--- src/rtl/signed_serial_multiplier.sv ---
// signed_serial_multiplier: WIDTH x WIDTH signed multiply, serial MSB-first load/unload, sign-magnitude shift-add core
// Ports: clk, rst (async active-low); x_in/sx/fx and y_in/sy/fy load operands; mul starts;
// busy while not idle; done with z_out shows product MSB; sz shifts product; fz pulses after last bit.
// SIGNED_MUL_TEST_EN adds x_test/y_test/z_test observation ports.
module signed_serial_multiplier #(
  parameter int WIDTH = 12
) (
  input  logic clk,
  input  logic rst,
  input  logic x_in,
  input  logic sx,
  output logic fx,
  input  logic y_in,
  input  logic sy,
  output logic fy,
  input  logic mul,
  output logic done,
  output logic busy,
  input  logic sz,
  output logic z_out,
  output logic fz
`ifdef SIGNED_MUL_TEST_EN
  ,
  output logic [WIDTH-1:0]   x_test,
  output logic [WIDTH-1:0]   y_test,
  output logic [2*WIDTH-1:0] z_test
`endif
);
  localparam int CW = $clog2(WIDTH + 1);
  localparam int ZW = $clog2(2 * WIDTH + 1);
  typedef enum logic [1:0] {IDLE, MULT, SIGN, OUT} state_t;
  state_t state;
  logic [WIDTH-1:0] x_reg, y_reg, mcand, mplier, acc, x_mag, y_mag;
  logic [CW-1:0] xcnt, ycnt, cnt;
  logic [ZW-1:0] zcnt;
  logic [2*WIDTH-1:0] z_reg, prod;
  logic [WIDTH:0] sum;
  logic neg;
  always_comb begin
    x_mag = x_reg[WIDTH-1] ? -x_reg : x_reg;
    y_mag = y_reg[WIDTH-1] ? -y_reg : y_reg;
    sum = {1'b0, acc} + {1'b0, (mplier[0] ? mcand : {WIDTH{1'b0}})};
    prod = {acc, mplier};
  end
  assign z_out = done & z_reg[2*WIDTH-1];
`ifdef SIGNED_MUL_TEST_EN
  assign x_test = x_reg;
  assign y_test = y_reg;
  assign z_test = z_reg;
`endif
  always_ff @(posedge clk or negedge rst) begin
    if (!rst) begin
      state <= IDLE;
      x_reg <= '0;
      y_reg <= '0;
      mcand <= '0;
      mplier <= '0;
      acc <= '0;
      z_reg <= '0;
      xcnt <= '0;
      ycnt <= '0;
      cnt <= '0;
      zcnt <= '0;
      neg <= 1'b0;
      fx <= 1'b0;
      fy <= 1'b0;
      done <= 1'b0;
      busy <= 1'b0;
      fz <= 1'b0;
    end else begin
      fz <= 1'b0;
      case (state)
        IDLE: begin
          if (mul && fx && fy) begin
            mcand <= x_mag;
            mplier <= y_mag;
            neg <= x_reg[WIDTH-1] ^ y_reg[WIDTH-1];
            acc <= '0;
            cnt <= '0;
            busy <= 1'b1;
            state <= MULT;
          end else begin
            if (sx && !fx) begin
              x_reg <= {x_reg[WIDTH-2:0], x_in};
              xcnt <= xcnt + 1'b1;
              fx <= xcnt == CW'(WIDTH - 1);
            end
            if (sy && !fy) begin
              y_reg <= {y_reg[WIDTH-2:0], y_in};
              ycnt <= ycnt + 1'b1;
              fy <= ycnt == CW'(WIDTH - 1);
            end
          end
        end
        MULT: begin
          // carry out of the add lands in the acc MSB as the pair shifts right
          acc <= sum[WIDTH:1];
          mplier <= {sum[0], mplier[WIDTH-1:1]};
          cnt <= cnt + 1'b1;
          if (cnt == CW'(WIDTH - 1)) state <= SIGN;
        end
        SIGN: begin
          z_reg <= (neg && |prod) ? -prod : prod;
          done <= 1'b1;
          state <= OUT;
        end
        OUT: begin
          if (sz) begin
            z_reg <= {z_reg[2*WIDTH-2:0], 1'b0};
            zcnt <= zcnt + 1'b1;
            if (zcnt == ZW'(2 * WIDTH - 1)) begin
              fz <= 1'b1;
              fx <= 1'b0;
              fy <= 1'b0;
              done <= 1'b0;
              busy <= 1'b0;
              xcnt <= '0;
              ycnt <= '0;
              cnt <= '0;
              zcnt <= '0;
              state <= IDLE;
            end
          end
        end
        default: state <= IDLE;
      endcase
    end
  end
endmodule

--- config.mk ---
export PLATFORM = asap7
export DESIGN_NAME = signed_serial_multiplier
export DESIGN_NICKNAME = d
export VERILOG_FILES = /design/src/rtl/signed_serial_multiplier.sv
export SDC_FILE = /design/constraint.sdc
export NUM_CORES = 1
export LEC_CHECK = 0
export BUFFER_PORTS_ARGS = -buffer_cell BUFx4_ASAP7_75t_R
export CORE_MARGIN = 1
export CORE_UTILIZATION = 40
export CORNER = TC
export CTS_BUF_LIST = BUFx4_ASAP7_75t_R
export DETAILED_ROUTE_END_ITERATION = 6
export PLACE_DENSITY_LB_ADDON = 0.25
export SYNTH_ARGS = -nofsm -noshare
export SYNTH_HDL_FRONTEND = slang
export SYNTH_SLANG_ARGS = --single-unit
--- constraint.sdc ---
# times in ps, capacitances in fF
create_clock -name clk -period 840 [get_ports clk]
set_input_delay 84 -clock clk [delete_from_list [all_inputs] [get_ports clk]]
set_output_delay 84 -clock clk [all_outputs]
set_load 1 [all_outputs]
==> results of run 1 <==
worst max path at each step:
stage | startpoint | slack, ps | cells after the start | end
floorplan | sz | 526 | 7 | cnt[3]
global placement | state[0] | 448 | 6 | cnt[3]
detailed placement | state[0] | 445 | 6 | cnt[3]
CTS | state[1] | 437 | 6 | cnt[3]
global route | state[1] | 421 | 6 | cnt[3]
finish | state[1] | 434 | 6 | cnt[3]
layer usage:
metal	global-route usage	vias up	share of wire
M7	0	-	0
M6	0	0	0
M5	0.00831	0	0.0069
M4	0.0189	10	0.058
M3	0.128	221	0.49
M2	0.173	3697	0.45
M1	-	2474	-
synthesized netlist by cell type (all sizes together):
cell and count:
OAI21 44, AND3 33, AND4 12, OR4 2, NOR2 33, INV 51, AO211 3, AO22 4
TIEHI 1, OA211 3, AOI211 6, AO32 8, MAJ 6, OA22 10, OR3 28, AOI22 1
AO222 1, AO31 3, XOR2 17, DFFASRHQN 109, AOI221 1, OA222 4, AO221 2, OR5 1
AND2 46, OR2 15, AOI21 30, OA21 18, NAND2 13, BUF 50, OAI22 6, AO21 89
AND5 8, XNOR2 38
cells by family after synthesis:
group	after synthesis
other cells	1
buf+inv	101
simple gates	191
fa+ha+maj	6
xor+xnor	55
flops	109
compound gates	233
worst reg2reg max path, stage delays in order, from the launching register on:
cell and delay [ps]:
DFFASRHQNx1 100, NAND2x1 37, OR4x1 94, AO221x1 64
OR3x1 39, XOR2x2 36, AND2x2 19
per-stage QoR:
step / hold WS [ps] / cells / setup WS, ps / instance area, um^2
after global routing: 26.1 / 901 / 421 / 109
after global placement: 56.5 / 885 / 448 / 107
final: 28.5 / 901 / 434 / 109
after detailed placement: 56.2 / 885 / 445 / 107
after CTS: 29.9 / 901 / 437 / 109
after floorplan: 54.2 / 804 / 526 / 106
layout make-up:
cell class                      instances  area (um^2)  area share
Timing Repair Buffer                   15         1.50      0.0137
Inverter                               51         2.23      0.0204
Clock inverter                          6         1.55      0.0141
Multi-Input combinational cell        485         53.6       0.490
Sequential cell                       109         41.3       0.378
Tap cell                              116         3.38      0.0309
Clock buffer                           10         1.02     0.00933
Tie cell                              109         4.77      0.0436
power by group through the flow:
stage | sequential (W) | clock (W) | combinational [W]
6_report | 0.000289 | 0.0000860 | 0.000392
3_5_place_dp | 0.000294 | 0 | 0.000393
5_1_grt | 0.000295 | 0.0000921 | 0.000411
4_1_cts | 0.000289 | 0.0000880 | 0.000393
3_3_place_gp | 0.000294 | 0 | 0.000391
2_1_floorplan | 0.000257 | 0 | 0.000404
==> results.ini, run 1 <==
[global_routing]
grt_pass1_wl_um = 2860
grt_pass1_vias = 5689
grt.total_usage = 0.0671
grt.overflow.total = 0
grt_max_degree = 68

[timing]
setup-tns-final_ps = 0
setup_viol = 0
rsz0062_at_grt = false
worst_slew_pin_slew_ps = 249
slew_headroom = 0.222
skew_ps = 6.42
hold_violations = 0
period_minus_slack_ps = 406
drv_slew = 0
max_freq_ghz = 2.47
period_share = 0.483

[floorplan]
rows = 58
die_y_um = 17.9
die_area_um2 = 321
die_x_um = 17.9
initial_core_util = 0.408
num_io_pins = 14
core_area_um2 = 249

[pwr]
combPwrFrac = 0.511
p_seq_frac = 0.377
total_power_w = 0.000767
peakVddDrop_mv = 2.39
p_leak_nw = 75.1
netSwitchingFraction = 0.416
power_density_nw_per_um2 = 7010
clkPwrFrac = 0.112
power.switching_w = 0.000319
p_int_w = 0.000448

[routing]
viasPerCell = 7.11
drc = 0
wl_per_cell_um = 1.93
dr.pass1.iters = 3
ant_nets = 0
wl_m2_um = 782
wl_m4_um = 100
vias = 6402
m3_length_um = 844
initialDrtViolationCount = 150
wirelength_um = 1740

[critical_path]
cp_top_family = simple AND/OR/NAND/NOR gates
cp_slowest_cell = DFFASRHQNx1
r2r_start = state[1]
r2r_setup_slack_ps = 434
cp.arrival_ps = 459
crit_chain = NAND2x1 -> OR4x1 -> AO221x1 -> OR3x1 -> XOR2x2 -> AND2x2
cp_num_buf_inv = 0
rr_worst_depth = 6
cp.required_ps = 894
cp-end-kind = register
crit_path_max_fanout = 19
cp-start-kind = register
max_stage_delay_ps = 100
critical_path_class = reg -> reg
worstReg2RegEnd = cnt[3]

[synthesis]
syn_avg_cell_area_um2 = 0.146
netlist_instances = 696
synthDistinctLibCells = 43
seq_area_frac_synth = 0.408
yosysTopAreaCellShare = 0.408
synth-adder-area-share = 0.00777
ys_top_cells_by_area = DFFASRHQNx1 (41%), AO21x1 (7.6%), XNOR2x2 (5.9%)
synth_warnings = 1
synthXorXnorAreaFrac = 0.0874
synth_seq_cells = 109
synth_compound_area_frac = 0.260
synth-simple-area-share = 0.173
synth_area_um2 = 101
synth_top_cell_by_area = DFFASRHQNx1
synth_comb_area_leader = compound AO/OA/AOI/OAI gates

[layout]
drive_above_1_share = 0.252
num-fill-cells = 1289
nNetsFinal = 788
largest_reg_flops = 24
syn2layout_area_growth_pct = 7.91
utilization = 0.440
layout_common_cells = DFFASRHQNx1 (109), TIEHIx1 (109), AO21x1 (88), INVx1 (51), AND2x2 (46)
antennaDiodeCount = 0

[placed_design]
dp_hpwl_um = 1230
gp_routability_congestion = 0.531
io_buffer_count = 13

[clock_network]
clk_path_buf_depth = 2
htree_levels = 3
path_clk_slew_ps = 36
numCtsBuffers = 9
post-cts-setup-buffer-count = 0
cts_hold_buf = 0
root_buffer = BUFx4
cts_sinks = 109
cts_resized = 0
cts_tree = built
insertion_delay_ps = 72

[run]
max_cap_violations = 0

[outcome]
status = finished, final reports clean

[min_path]
hold_class = in -> async

(Power assumes the default switching activity.)
==> run 2, diff against run 1 <==
==> constraint.sdc (replaced) <==
# times in ps, capacitances in fF
create_clock -name clk -period 360 [get_ports clk]
set_input_delay 36 -clock clk [delete_from_list [all_inputs] [get_ports clk]]
set_output_delay 36 -clock clk [all_outputs]
set_load 1 [all_outputs]
==> run 2 against run 1 <==
Effect of this change:
- flip-flop and latch count unchanged
- combinational power grew to 2.5 times the previous value
- worst hold slack got worse by 20 ps
- final area increased by 2.6%
- critical path depth up 1
- wire length decreased by 0.12%
- via count rose by 1.2%
- register-to-register slack got worse by 410 ps
- maximum frequency is 21% higher
- sequential share of layout area fell by 0.97 points
- non-clock buffer count rose by 35
- largest power group unchanged
==> results.ini, run 2 (synthesis results as in run 1) <==
[global_routing]
grt_max_degree = 110
grt_pass1_vias = 5755
grt.total_usage = 0.0671
grt_pass1_wl_um = 2860
grt.overflow.total = 0

[run]
max_cap_violations = 0

[placed_design]
place_inst = 915
dp_slack_ps = 32.4
io_buffer_count = 13
dp_hpwl_um = 1270
gp_routability_congestion = 0.538

[routing]
viasPerCell = 6.93
wl_per_cell_um = 1.86
dr.pass1.iters = 3
drc = 0
vias = 6482
ant_nets = 0
initialDrtViolationCount = 134
wirelength_um = 1740

[timing]
hold_violations = 0
max_freq_ghz = 2.99
worst_slew_pin_slew_ps = 186
setup_viol = 0
period_minus_slack_ps = 335
rsz0062_at_grt = false
period_share = 0.930
slew_headroom = 0.419
setup-tns-final_ps = 0
holdWs_ps = 8.48
setup_ws_ps = 25.1
drv_slew = 0
skew_ps = 6.77

[layout]
drive_above_1_share = 0.284
stdcell_count = 936
nNetsFinal = 823
largest_reg_flops = 24
syn2layout_area_growth_pct = 10.8
antennaDiodeCount = 0
layout_common_cells = DFFASRHQNx1 (109), TIEHIx1 (109), AO21x1 (88), INVx1 (51), AND2x2 (46)

[clock_network]
clk_path_buf_depth = 2
cts_sinks = 109
cts_resized = 0
insertion_delay_ps = 70
htree_levels = 3
path_clk_slew_ps = 33
root_buffer = BUFx4
cts_tree = built
numCtsBuffers = 9

[outcome]
status = finished, final reports clean

[floorplan]
die_area_um2 = 321
core_area_um2 = 249
initial_core_util = 0.408
die_y_um = 17.9
num_io_pins = 14
rows = 58
die_x_um = 17.9

[min_path]
hold_class = in -> async

[critical_path]
cp.required_ps = 424
cp_slowest_cell = DFFASRHQNx1
worst_path_most_repeated_cell = AO32x1
cp-end-kind = register
cp-start-kind = register
max_stage_delay_ps = 83
crit_chain = BUFx6f -> OR3x1 -> AND2x2 -> AO32x1 -> AO32x1 -> XOR2x1 -> AO32x1
critical_path_class = reg -> reg
crit_path_max_fanout = 14
cp.arrival_ps = 399

[pwr]
p_leak_nw = 80.3
power.switching_w = 0.000746
combPwrFrac = 0.543
p_int_w = 0.00107
power_density_nw_per_um2 = 16200
p_seq_frac = 0.355
peakVddDrop_mv = 4.66
clkPwrFrac = 0.103
netSwitchingFraction = 0.410

-- run 2: changes by cell type in the layout (fill, tap and decap cells not counted), moves of 2 or more --
cell | before | now
BUFx3 | 2 | 29
BUFx2 | 0 | 5
BUFx6f | 0 | 2
INVx5 | 0 | 2
INVx6 | 2 | 0
-- run 2: power groups by stage --
stage	registers, W	logic (W)	clock network, W
3_3_place_gp	0.000657	0.000987	0
3_5_place_dp	0.000657	0.000990	0
2_1_floorplan	0.000601	0.000943	0
5_1_grt	0.000658	0.00104	0.000203
6_report	0.000646	0.000988	0.000187
4_1_cts	0.000647	0.000991	0.000192
-- run 2: final timing paths --
kind                                 from   endpoint  slack (ps)  cells after the start
worst max-delay path            mplier[0]     acc[5]          25                      7
worst min-delay path                  rst    zcnt[1]           8                      3
worst max register to register  mplier[0]     acc[5]          25                      7
worst min register to register   z_reg[4]   z_reg[4]          55                      1
max in group asynchronous             rst  mcand[11]         292                      3
min in group clk                       sz    zcnt[0]          17                      3
-- run 2: metal layers --
layer,GRT usage,share of wire,wire length (um)
M3,0.131,0.49,854
M2,0.169,0.45,775
M6,0,0,0
M7,0,0,0
M5,0.0122,0.012,21
M4,0.0152,0.050,86
-- run 2: final cells by class --
cell class / count / area, um^2
well taps: 116 / 3.38
clock inverters: 7 / 1.30
clock buffers: 9 / 0.919
tie cells: 109 / 4.77
repair buffers: 50 / 4.72
fillers: 1303 / 136
flip-flops and latches: 109 / 41.3
multi-input cells: 485 / 53.6
inverters: 51 / 2.23
-- run 2: repair_timing --
action,CTS,global route
setup endpoints to repair,0,0
setup buffers,0,0
hold buffers,3,2
endpoints found under the hold margin,31,2
-- run 2: worst max-delay path, delay by kind of cell, from the launching register on --
| family | cells | cell delay (ps) |
|---|---|---|
| buf+inv | 1 | 35 |
| flops | 1 | 83 |
| simple gates | 2 | 58 |
| compound gates | 3 | 118 |
| xor+xnor | 1 | 34 |
-- run 2: per-stage QoR --
step | area [um^2] | power, W | util
after floorplan | 106 | 0.00154 | -
after global placement | 110 | 0.00164 | 0.441
after detailed placement | 110 | 0.00165 | 0.441
after CTS | 112 | 0.00183 | 0.451
after global routing | 112 | 0.00190 | 0.451
final | 112 | 0.00182 | 0.451
